$ cat src/rtl/vid_out_timing_fetch.sv
// vid_out_timing_fetch: raster timing generator that pulls show-ahead pixels from the frame-buffer read FIFO
module vid_out_timing_fetch #(
    parameter int H_ACTIVE    = 1920,
    parameter int H_FP        = 88,
    parameter int H_SYNC      = 44,
    parameter int H_BP        = 148,
    parameter int V_ACTIVE    = 1080,
    parameter int V_FP        = 4,
    parameter int V_SYNC      = 5,
    parameter int V_BP        = 36,
    parameter bit HS_POL      = 1'b1,
    parameter bit VS_POL      = 1'b1,
    parameter int R_DATAWIDTH = 32
) (
    input  logic                   I_clk,
    input  logic                   I_rst,
    input  logic                   I_en,
    output logic                   O_R_FS,
    output logic                   O_R_rden,
    input  logic [R_DATAWIDTH-1:0] I_R_data,
    input  logic                   I_R_empty,
    output logic                   O_hs,
    output logic                   O_vs,
    output logic                   O_de,
    output logic [23:0]            O_rgb,
    output logic                   O_underflow,
    output logic [15:0]            O_uf_cnt,
    output logic                   O_running
);
    localparam int H_TOTAL = H_ACTIVE + H_FP + H_SYNC + H_BP;
    localparam int V_TOTAL = V_ACTIVE + V_FP + V_SYNC + V_BP;
    localparam int HW = $clog2(H_TOTAL);
    localparam int VW = $clog2(V_TOTAL);
    localparam logic [HW-1:0] H_LAST = HW'(H_TOTAL - 1);
    localparam logic [HW-1:0] H_ACT  = HW'(H_ACTIVE);
    localparam logic [HW-1:0] HS_BEG = HW'(H_ACTIVE + H_FP);
    localparam logic [HW-1:0] HS_END = HW'(H_ACTIVE + H_FP + H_SYNC);
    localparam logic [VW-1:0] V_LAST = VW'(V_TOTAL - 1);
    localparam logic [VW-1:0] V_ACT  = VW'(V_ACTIVE);
    localparam logic [VW-1:0] VS_BEG = VW'(V_ACTIVE + V_FP);
    localparam logic [VW-1:0] VS_END = VW'(V_ACTIVE + V_FP + V_SYNC);

    typedef enum logic {IDLE, RUN} state_t;
    state_t state, state_n;
    logic [HW-1:0] h_cnt, h_n;
    logic [VW-1:0] v_cnt, v_n;
    logic run, h_last, v_last, de_i, hs_i, vs_i, uf;
    logic unused_data;

    assign run    = state == RUN;
    assign h_last = h_cnt == H_LAST;
    assign v_last = v_cnt == V_LAST;
    assign de_i   = run && h_cnt < H_ACT && v_cnt < V_ACT;
    assign hs_i   = run && h_cnt >= HS_BEG && h_cnt < HS_END;
    assign vs_i   = run && v_cnt >= VS_BEG && v_cnt < VS_END;
    assign uf     = de_i && I_R_empty;
    assign O_R_FS    = vs_i;
    assign O_R_rden  = de_i && !I_R_empty;
    assign O_running = run;
    assign unused_data = ^I_R_data;

    // Starting in the front porch gives the buffer a full sync period to prefill before line 0.
    always_comb begin
        state_n = state;
        h_n     = h_cnt;
        v_n     = v_cnt;
        if (!run) begin
            state_n = I_en ? RUN : IDLE;
            h_n     = I_en ? '0 : h_cnt;
            v_n     = I_en ? V_ACT : v_cnt;
        end else begin
            h_n     = h_last ? '0 : h_cnt + 1'b1;
            v_n     = !h_last ? v_cnt : v_last ? '0 : v_cnt + 1'b1;
            state_n = (h_last && v_last && !I_en) ? IDLE : RUN;
        end
    end

    always_ff @(posedge I_clk) begin
        if (I_rst) begin
            state <= IDLE;
            h_cnt <= '0;
            v_cnt <= '0;
        end else begin
            state <= state_n;
            h_cnt <= h_n;
            v_cnt <= v_n;
        end
    end

    // Underflowed slots go out black; the raster keeps running.
    always_ff @(posedge I_clk) begin
        if (I_rst) begin
            O_de        <= 1'b0;
            O_hs        <= ~HS_POL;
            O_vs        <= ~VS_POL;
            O_rgb       <= '0;
            O_underflow <= 1'b0;
            O_uf_cnt    <= '0;
        end else begin
            O_de        <= de_i;
            O_hs        <= hs_i ? HS_POL : ~HS_POL;
            O_vs        <= vs_i ? VS_POL : ~VS_POL;
            O_rgb       <= O_R_rden ? I_R_data[23:0] : 24'h0;
            O_underflow <= O_underflow || uf;
            O_uf_cnt    <= O_uf_cnt + 16'(uf && !(&O_uf_cnt));
        end
    end
endmodule
$ cat config.mk
export PLATFORM = ihp-sg13g2
export DESIGN_NAME = vid_out_timing_fetch
export DESIGN_NICKNAME = d
export VERILOG_FILES = /design/src/rtl/vid_out_timing_fetch.sv
export SDC_FILE = /design/constraint.sdc
export NUM_CORES = 1
export LEC_CHECK = 0
export ABC_CLOCK_PERIOD_IN_PS = 1840
export BUFFER_PORTS_ARGS = -buffer_cell sg13g2_buf_4
export CAP_MARGIN = 0
export CORE_AREA = 20 20 163 166
export DETAILED_ROUTE_END_ITERATION = 10
export DIE_AREA = 0 0 183 186
export PLACE_DENSITY_LB_ADDON = 0.12
export REMOVE_ABC_BUFFERS = 1
export SETUP_SLACK_MARGIN = 0.15
export SYNTH_ARGS = -nofsm -noshare
export SYNTH_HDL_FRONTEND = slang
export SYNTH_SLANG_ARGS = --single-unit
$ cat constraint.sdc
create_clock -name I_clk -period 1.84 [get_ports I_clk]
set_input_delay 0.552 -clock I_clk [delete_from_list [all_inputs] [get_ports I_clk]]
set_output_delay 0.552 -clock I_clk [all_outputs]
set_load 0.05 [all_outputs]
==> results of run 1 <==
through the flow:
step	std cells	instance area (um^2)	utilization (%)
3_3_place_gp	496	7582	38.03
3_5_place_dp	496	7582	38.03
4_1_cts	550	8629	43.28
2_1_floorplan	397	6325	-
5_1_grt	565	8807	44.17
6_report	565	8807	44.17
cell usage in the layout, fill, tap and decap left out, types with 5 or more instances in the layout:
cell type,netlist,routed
nor2b_1,5,5
buf_8,3,6
buf_4,0,73
a221oi_1,6,6
dfrbpq_1,68,59
buf_2,1,5
dfrbpq_2,0,9
nor3_1,21,20
nand4_1,17,17
buf_16,0,16
and2_1,34,34
a21oi_1,30,30
nand2_1,16,16
inv_1,17,29
mux2_1,7,7
o21ai_1,17,17
nand3b_1,5,5
nor2_1,34,33
tiehi,1,68
or3_1,7,7
nand3_1,7,7
and3_1,7,7
buf_1,11,56
kinds of logic (layout without fill, tap and decap cells):
logic type / after synthesis / count (layout)
other: 1 / 68
multiplexers: 7 / 7
AO/OA/AOI/OAI: 58 / 58
flip-flops: 68 / 68
buffers and inverters: 32 / 185
XOR/XNOR: 6 / 6
AND/OR/NAND/NOR: 173 / 173
worst reg2reg max path, stage delays in order (launching register included):
cell      delay, ns
dfrbpq_2       0.20
or4_1          0.23
nor4_2         0.09
nor2_1         0.06
nor3_2         0.10
buf_1          0.08
buf_1          0.07
buf_1          0.08
buf_1          0.08
buf_1          0.07
buf_1          0.06
buf_1          0.07
buf_1          0.07
buf_1          0.06
buf_1          0.07
buf_1          0.07
buf_1          0.06
buf_1          0.07
and2_1         0.08
final timing paths:
check	startpoint	to	slack (ns)	cells after the start
setup reg to reg	v_cnt[0]	O_vs	0.05	18
hold / removal	O_underflow	O_underflow	0.28	2
setup / recovery	v_cnt[0]	O_vs	0.05	18
hold reg to reg	O_underflow	O_underflow	0.28	2
final cells by class:
class,count,area (um^2)
clock buffers,17,749.3
clock inverters,12,65.32
fillers,1207,11130
inverters,17,92.53
multi-input cells,244,2429
flip-flops and latches,68,3348
tie cells,68,493.5
repair buffers,139,1629
flip-flops by register name (all words and copies together) (netlist names):
register,count
v_cnt,11
O_running,1
O_vs,1
O_underflow,1
O_uf_cnt,16
O_hs,1
O_rgb,24
h_cnt,12
O_de,1
synthesized netlist by cell type, drive strengths merged:
master,n,area [um^2]
nor2b,5,45.36
mux2,7,127.0
nor4,5,54.43
inv,17,92.53
or4,2,29.03
a21o,3,38.10
xor2,2,29.03
buf,15,159.7
xnor2,4,58.06
dfrbpq,68,3331
nor3,22,206.8
and3,7,88.91
nand3,7,63.50
nand3b,5,63.50
or2,4,36.29
and2,35,319.3
nand2,17,127.0
a21oi,30,272.2
o21ai,17,154.2
nand2b,4,36.29
nor2,34,246.8
tiehi,1,7.258
a221oi,6,87.09
and4,2,29.03
nand4,17,185.1
a22oi,2,21.70
or3,7,88.91
per-layer routing:
metal / track usage (%) / vias to the layer above / share of wire, %
Metal5: 0 / - / 0.0079
Metal2: 12.92 / 1293 / 55
Metal3: 8.307 / 46 / 43
Metal4: 0 / 2 / 1.2
Metal1: - / 1619 / -
timing repair:
| item | in CTS | in global routing |
|---|---|---|
| gates resized for setup | 10 | 12 |
| pin swaps | 5 | 10 |
| setup buffers | 25 | 15 |
| cloned | 0 | 0 |
| endpoints found under the setup margin | 2 | 20 |
power breakdown:
group | switching [mW] | total [mW] | internal (mW)
clock | 0.545 | 1.86 | 1.32
combinational | 0.118 | 0.207 | 0.0898
sequential | 0.0149 | 2.05 | 2.04
==> results.sh, run 1 <==
export IMPL_rows=37
export IMPL_clk_path_buf_depth=2
export IMPL_synth_comb_area_leader="simple AND/OR/NAND/NOR gates"
export IMPL_wl_metal2_um=7012
export IMPL_p_leak_nw=752.3
export IMPL_slowest_stage="or4_1"
export IMPL_synth_compound_area_share_pct=9.557
export IMPL_die_y_um=186
export IMPL_setup_tns_ns=0
export IMPL_dr_pass1_iters=4
export IMPL_holdWs_ns=0.2847
export IMPL_wl_per_cell_um=22.42
export IMPL_cpLargestDelayFamily="buffers and inverters"
export IMPL_antenna_found_initial=0
export IMPL_drv_slew=0
export IMPL_drive_above_1_share_pct=20.35
export IMPL_cpMostUsedCell="buf_1"
export IMPL_slowest_delay_ns=0.23
export IMPL_cts_buffers=17
export IMPL_wl_metal4_um=146
export IMPL_cts_tree="built"
export IMPL_fin_worst_skew_ns=0.01784
export IMPL_dp_slack_ns=0.2344
export IMPL_worst_endpoint_arrival_ns=1.96
export IMPL_status="finished, violations left"
export IMPL_path_buf_inv=13
export IMPL_finalSetupViolCount=0
export IMPL_syn_area_um2=5998
export IMPL_wl_um=12670
export IMPL_cp_cell_sequence="or4_1 > nor4_2 > nor2_1 > nor3_2 > buf_1 > buf_1 > buf_1 > buf_1 > buf_1 > buf_1 > buf_1 > buf_1 > buf_1 > buf_1 > buf_1 > buf_1 > buf_1 > and2_1"
export IMPL_critPathMaxFanout=4
export IMPL_finalWorstPathRequiredPeriod_ns=1.787
export IMPL_p_per_area_nw_per_um2=468.5
export IMPL_coreArea_um2=19940
export IMPL_dpl_hpwl_um=9243
export IMPL_clk_latency_ns=0.30
export IMPL_critPathKind="reg -> reg"
export IMPL_fin_nets=591
export IMPL_startpoint_type="register"
export IMPL_drc=0
export IMPL_total_power_mw=4.127
export IMPL_crit_required_ns=2.02
export IMPL_fin_ws_ns=0.05337
export IMPL_postRouteAntennaNets=0
export IMPL_max_cap_violations=0
export IMPL_grt_max_degree=17
export IMPL_gp_congestion=0.5638
export IMPL_ioPinCount=83
export IMPL_die_area_um2=34040
export IMPL_vias=2960
export IMPL_area_growth_pct=46.82
export IMPL_synth_xor_area_share_pct=1.452
export IMPL_clkTransAtPathRegs_ns=0.03
export IMPL_cts_hold_fix_buffers=0
export IMPL_fmax_mhz=559.7
export IMPL_synth_area_per_cell_um2=17.39
export IMPL_ys_ff_latch=68
export IMPL_finalCritPeriodShare_pct=97.10
export IMPL_route_metal3_wl_um=5505
export IMPL_synth_area_mux_share_pct=2.117
export IMPL_track_usage_pct=5.166
export IMPL_rsz0062_at_grt="yes"
export IMPL_yosysSeqAreaShare_pct=55.54
export IMPL_worst_pin_slew_ns=0.4137
export IMPL_synth_simple_area_share_pct=27.01
export IMPL_min_path_type="reg -> reg"
export IMPL_synth_cell_types=32
export IMPL_crit_path_end_kind="register"
export IMPL_violations="fanout limit"
export IMPL_syn_inst=345
export IMPL_clock_sinks=68
export IMPL_initial_core_util_pct=30.08
export IMPL_htree_levels=4
export IMPL_grt_pass1_vias=3017
export IMPL_diodes=0
export IMPL_drv_fanout=1
export IMPL_max_vdd_ir_drop_mv=4.244
export IMPL_avgViaCountPerCell=5.239
export IMPL_grt_pass1_wl_um=19650
export IMPL_overflow=0
export IMPL_hold_viol=0
export IMPL_dieWidth_um=183
export IMPL_synth_warnings=1
export IMPL_root_buffer="buf_8"
export IMPL_port_buffers=74
export IMPL_nWellTaps=0
export IMPL_drt_initial_drc_count=112
export IMPL_slew_headroom_pct=83.50
Note: power is estimated with default switching activity, not from simulation.
==> run 2: changes to the inputs <==
--- a/config.mk
+++ b/config.mk
@@ -5,10 +5,11 @@
 export SDC_FILE = /design/constraint.sdc
 export NUM_CORES = 1
 export LEC_CHECK = 0
-export ABC_CLOCK_PERIOD_IN_PS = 1840
+export ABC_CLOCK_PERIOD_IN_PS = 2260
 export BUFFER_PORTS_ARGS = -buffer_cell sg13g2_buf_4
 export CAP_MARGIN = 0
 export CORE_AREA = 20 20 163 166
+export CTS_CLUSTER_SIZE = 8
 export DETAILED_ROUTE_END_ITERATION = 10
 export DIE_AREA = 0 0 183 186
 export PLACE_DENSITY_LB_ADDON = 0.12
==> constraint.sdc (replaced) <==
create_clock -name I_clk -period 2.26 [get_ports I_clk]
set_input_delay 0.678 -clock I_clk [delete_from_list [all_inputs] [get_ports I_clk]]
set_output_delay 0.678 -clock I_clk [all_outputs]
set_load 0.05 [all_outputs]
==> run 2 against run 1 <==
  * The run still ends with fanout limit unresolved
  * Clock power down 18%
  * Via count down 5.9%
  * Combinational power decreased by 28%
  * Sequential share of layout area increased by 1.8 points
  * Utilization is 2.2 points lower
  * Final area is 4.9% lower
  * Critical path depth fell by 13
  * Sequential power down 19%
  * Register-to-register slack improved by 0.63 ns
  * Final cell count is 7.8% lower
  * Critical path type is now reg -> out
  * Largest cell class unchanged
==> results.sh, run 2 (same netlist as run 1, synthesis figures left out) <==
export IMPL_status="finished, violations left"
export IMPL_violations="fanout limit"
export IMPL_hold_viol=0
export IMPL_worst_endpoint_arrival_ns=1.32
export IMPL_dpl_hpwl_um=9184
export IMPL_slowest_delay_ns=0.26
export IMPL_cts_tree="built"
export IMPL_clkTransAtPathRegs_ns=0.03
export IMPL_fin_nets=547
export IMPL_coreArea_um2=19940
export IMPL_p_leak_nw=768.3
export IMPL_finalSetupViolCount=0
export IMPL_drt_initial_drc_count=101
export IMPL_startpoint_type="register"
export IMPL_clk_path_buf_depth=2
export IMPL_die_area_um2=34040
export IMPL_rows=37
export IMPL_cp_cell_sequence="or4_1 > nor4_1 > nor2_1 > nor3_1 > buf_4"
export IMPL_initial_core_util_pct=30.08
export IMPL_layout_cells_most_common="buf_4"
export IMPL_htree_levels=4
export IMPL_fin_util_pct=42.01
export IMPL_wl_per_cell_um=22.96
export IMPL_grt_pass1_wl_um=18750
export IMPL_critPathKind="reg -> out"
export IMPL_wl_um=11960
export IMPL_min_path_type="reg -> reg"
export IMPL_final_cell_mix="buf_4, dfrbpq_1, tiehi, nor2_1, and2_1"
export IMPL_die_y_um=186
export IMPL_reg_top3="O_rgb (24), O_uf_cnt (16), h_cnt (12)"
export IMPL_rsz0062_at_grt="no"
export IMPL_p_per_area_nw_per_um2=399.8
export IMPL_dr_pass1_iters=5
export IMPL_ioPinCount=83
export IMPL_diodes=0
export IMPL_fillCellCount=1251
export IMPL_fmax_mhz=500.9
export IMPL_clk_latency_ns=0.29
export IMPL_nWellTaps=0
export IMPL_drive_above_1_share_pct=18.43
export IMPL_critPathMaxFanout=7
export IMPL_port_buffers=74
export IMPL_area_growth_pct=39.62
export IMPL_cts_buffers=17
export IMPL_regMostFlops="O_rgb"
export IMPL_crit_path_end_kind="primary output"
export IMPL_grt_pass1_vias=2893
export IMPL_cpLargestDelayFamily="simple AND/OR/NAND/NOR gates"
export IMPL_drc=0
export IMPL_root_buffer="buf_8"
export IMPL_max_vdd_ir_drop_mv=5.312
export IMPL_path_buf_inv=1
export IMPL_setup_tns_ns=0
export IMPL_slew_headroom_pct=83.69
export IMPL_gp_congestion=0.5635
export IMPL_finalWorstPathRequiredPeriod_ns=1.996
export IMPL_reg2regPathDepth=7
export IMPL_min_delay_path_depth=2
export IMPL_crit_required_ns=1.58
export IMPL_slowest_stage="or4_1"
export IMPL_post_cts_resized=0
export IMPL_cp_depth=5
export IMPL_fin_worst_skew_ns=0.005316
export IMPL_avgViaCountPerCell=5.344
export IMPL_vias=2784
export IMPL_clock_sinks=68
export IMPL_antenna_found_initial=0
export IMPL_grt_max_degree=17
export IMPL_worst_pin_slew_ns=0.4089
export IMPL_max_cap_violations=0
export IMPL_drv_slew=0
export IMPL_dieWidth_um=183
export IMPL_finalCritPeriodShare_pct=88.33
export IMPL_largest_reg_flops=24
export IMPL_overflow=0
export IMPL_track_usage_pct=4.922
export IMPL_drv_fanout=1
export IMPL_postRouteAntennaNets=0
## run 2: cell count changes in the layout (fill, tap and decap cells not counted), sizes merged
cell | previous run | this run
buf | 156 | 112
## run 2: worst paths after layout
check / startpoint / end / slack, ns
worst max-delay path: v_cnt[0] / O_R_FS / 0.26
worst min-delay path: O_underflow / O_underflow / 0.28
worst max register to register: O_uf_cnt[2] / O_uf_cnt[7] / 0.68
worst min register to register: O_underflow / O_underflow / 0.28
## run 2: timing repair
action,in CTS,in global routing
endpoints found under the hold margin,0,0
setup endpoints to repair,0,1
setup buffers,0,1
hold buffers,0,0
## run 2: metrics by stage
stage / cell area [um^2] / power [mW] / setup slack [ns] / hold slack, ns / std cells
after floorplan: 6325 / 1.757 / 0.4494 / 0.2910 / 397
after global placement: 7552 / 1.834 / 0.4240 / 0.2826 / 491
after detailed placement: 7552 / 1.835 / 0.4069 / 0.2783 / 491
after CTS: 8366 / 3.386 / 0.1922 / 0.2872 / 520
after global routing: 8375 / 3.456 / 0.1663 / 0.3077 / 521
final: 8375 / 3.348 / 0.2638 / 0.2815 / 521
## run 2: worst min-delay path, cell delays in order, from the launching register on
cell      delay (ns)
dfrbpq_1        0.17
a21oi_1         0.04
nor2_1          0.03
## run 2: routing by layer
layer   part of all wire [%]  up-vias  GRT usage, %  wire (um)
Metal2                    53     1208         12.21       6391
Metal3                    45       39         7.992       5364
Metal4                   1.7        0             0        204
Metal5                     0        -             0          0
Metal1                     -     1537             -          -
## run 2: power by group
| group | internal [mW] | switching (mW) |
|---|---|---|
| clock | 1.07 | 0.454 |
| combinational | 0.0605 | 0.0892 |
| sequential | 1.66 | 0.0117 |
| total | 2.79 | 0.555 |
## run 2: cell type report
cell class                 count  area [um^2]  share of cell area (%)
multi-input combinational    244         2408                   28.75
sequential                    68         3331                   39.77
tie                           68        493.5                   5.893
clock buffer                  17        749.3                   8.947
inverter                      17        92.53                   1.105
clock inverter                12        65.32                  0.7799
timing repair buffer          95         1236                   14.75
==> run 3: changes to the inputs <==
--- a/config.mk
+++ b/config.mk
@@ -8,6 +8,8 @@
 export ABC_CLOCK_PERIOD_IN_PS = 2260
 export BUFFER_PORTS_ARGS = -buffer_cell sg13g2_buf_4
 export CAP_MARGIN = 0
+export CELL_PAD_IN_SITES_DETAIL_PLACEMENT = 1
+export CELL_PAD_IN_SITES_GLOBAL_PLACEMENT = 2
 export CORE_AREA = 20 20 163 166
 export CTS_CLUSTER_SIZE = 8
 export DETAILED_ROUTE_END_ITERATION = 10
==> run 3 against run 2 <==
  * The flow still finishes with violations (fanout limit)
  * Total power is 0.30% lower
  * Maximum frequency is 1.7% higher
  * Critical path depth stayed put
  * Critical endpoint unchanged
==> results.sh, run 3 (same netlist as run 1, synthesis figures left out) <==
export IMPL_vias=2756
export IMPL_overflow=0
export IMPL_violations="fanout limit"
export IMPL_startpoint_type="register"
export IMPL_p_per_area_nw_per_um2=398.9
export IMPL_htree_levels=4
export IMPL_clock_sinks=68
export IMPL_dp_slack_ns=0.3647
export IMPL_finalWorstPathRequiredPeriod_ns=1.964
export IMPL_dpl_hpwl_um=9975
export IMPL_r2r_end="O_rgb[7]"
export IMPL_initial_core_util_pct=30.08
export IMPL_clk_latency_ns=0.29
export IMPL_die_area_um2=34040
export IMPL_nWellTaps=0
export IMPL_layout_cells_most_common="buf_4"
export IMPL_cts_tree="built"
export IMPL_setup_tns_ns=0
export IMPL_hold_viol=0
export IMPL_path_buf_inv=1
export IMPL_area_growth_pct=39.50
export IMPL_min_path_type="reg -> reg"
export IMPL_dieWidth_um=183
export IMPL_grt_pass1_vias=3058
export IMPL_dr_pass1_iters=4
export IMPL_slew_headroom_pct=84.46
export IMPL_grt_use_metal2_pct=12.83
export IMPL_gp_congestion=0.5596
export IMPL_drc=0
export IMPL_critPathKind="reg -> out"
export IMPL_postRouteAntennaNets=0
export IMPL_r2r_start="v_cnt[8]"
export IMPL_cp_cell_sequence="or4_1 > nor4_1 > nor2_1 > nor3_2 > buf_4"
export IMPL_wl_um=12920
export IMPL_reg_top3="O_rgb (24), O_uf_cnt (16), h_cnt (12)"
export IMPL_status="finished, violations left"
export IMPL_min_delay_worst_endpoint="O_underflow"
export IMPL_avgViaCountPerCell=5.300
export IMPL_reg2regPathDepth=8
export IMPL_clkTransAtPathRegs_ns=0.03
export IMPL_drv_slew=0
export IMPL_fin_ws_ns=0.2965
export IMPL_use_metal3_pct=8.998
export IMPL_p_leak_nw=728.9
export IMPL_rows=37
export IMPL_ioPinCount=83
export IMPL_drt_initial_drc_count=138
export IMPL_root_buffer="buf_8"
export IMPL_min_delay_path_depth=2
export IMPL_port_buffers=74
export IMPL_total_power_mw=3.338
export IMPL_antenna_found_initial=0
export IMPL_grt_pass1_wl_um=20330
export IMPL_crit_path_end_kind="primary output"
export IMPL_slowest_stage="or4_1"
export IMPL_regToRegSetupSlack_ns=0.64
export IMPL_final_cell_mix="buf_4, dfrbpq_1, tiehi, nor2_1, and2_1"
export IMPL_holdWs_ns=0.2831
export IMPL_finalCritPeriodShare_pct=86.88
export IMPL_track_usage_pct=5.343
export IMPL_fin_util_pct=41.97
export IMPL_max_vdd_ir_drop_mv=3.303
export IMPL_grt_busiest_layer="Metal2"
export IMPL_diodes=0
export IMPL_regMostFlops="O_rgb"
export IMPL_wl_per_cell_um=24.84
export IMPL_crit_required_ns=1.58
export IMPL_max_cap_violations=0
export IMPL_hp_start="O_underflow"
export IMPL_worst_pin_slew_ns=0.3896
export IMPL_drv_fanout=1
export IMPL_clk_path_buf_depth=2
export IMPL_grt_max_degree=17
export IMPL_drive_above_1_share_pct=18.46
export IMPL_fin_nets=546
export IMPL_largest_reg_flops=24
export IMPL_cpLargestDelayFamily="simple AND/OR/NAND/NOR gates"
export IMPL_cts_buffers=17
export IMPL_use_metal4_pct=0
export IMPL_die_y_um=186
export IMPL_finalSetupViolCount=0
export IMPL_coreArea_um2=19940
export IMPL_rsz0062_at_grt="no"
export IMPL_fmax_mhz=509.3
export IMPL_fin_worst_skew_ns=0.004100
export IMPL_critPathMaxFanout=7
export IMPL_slowest_delay_ns=0.26
export IMPL_worst_endpoint_arrival_ns=1.29
-- run 3: what timing repair did --
action | CTS | global route
resized for setup | 0 | 1
setup buffers | 0 | 1
hold buffers | 0 | 0
hold endpoints to repair | 0 | 0
endpoints found under the setup margin | 0 | 2
-- run 3: area by class of cell --
type	instances	area [um^2]
Timing Repair Buffer	94	1221
Inverter	17	92.53
Clock buffer	17	749.3
Sequential cell	68	3331
Multi-Input combinational cell	244	2415
Clock inverter	12	65.32
Fill cell	1386	11570
Tie cell	68	493.5
-- run 3: how the worst max path moves through the flow --
stage	startpoint	endpoint	slack, ns	cells past startpoint
4_1_cts	v_cnt[8]	O_R_rden	0.16	5
5_1_grt	v_cnt[8]	O_R_rden	0.20	6
3_5_place_dp	I_R_empty	O_uf_cnt[3]	0.36	8
3_3_place_gp	I_R_empty	O_uf_cnt[3]	0.42	8
2_1_floorplan	v_cnt[0]	O_R_FS	0.45	4
6_report	v_cnt[0]	O_R_FS	0.30	5
-- run 3: report_power, final --
part | switching [mW] | total [mW] | internal (mW)
clock network | 0.444 | 1.52 | 1.07
logic | 0.0908 | 0.151 | 0.0597
registers | 0.0120 | 1.67 | 1.66
total | 0.547 | 3.34 | 2.79
-- run 3: per-stage QoR --
stage / instances / area (um^2)
after floorplan: 397 / 6325
after detailed placement: 490 / 7537
after CTS: 519 / 8352
final: 520 / 8368
after global routing: 520 / 8368
after global placement: 490 / 7537
-- run 3: worst min-delay path, stage by stage, from the launching register on --
cell	delay, ns
dfrbpq_1	0.18
a21oi_1	0.04
nor2_1	0.03
-- run 3: routing by layer --
metal	routed length, um	vias to the layer above	part of all wire (%)
Metal4	32	0	0.25
Metal3	6077	12	47
Metal1	-	1533	-
Metal2	6809	1211	53
Metal5	0	-	0
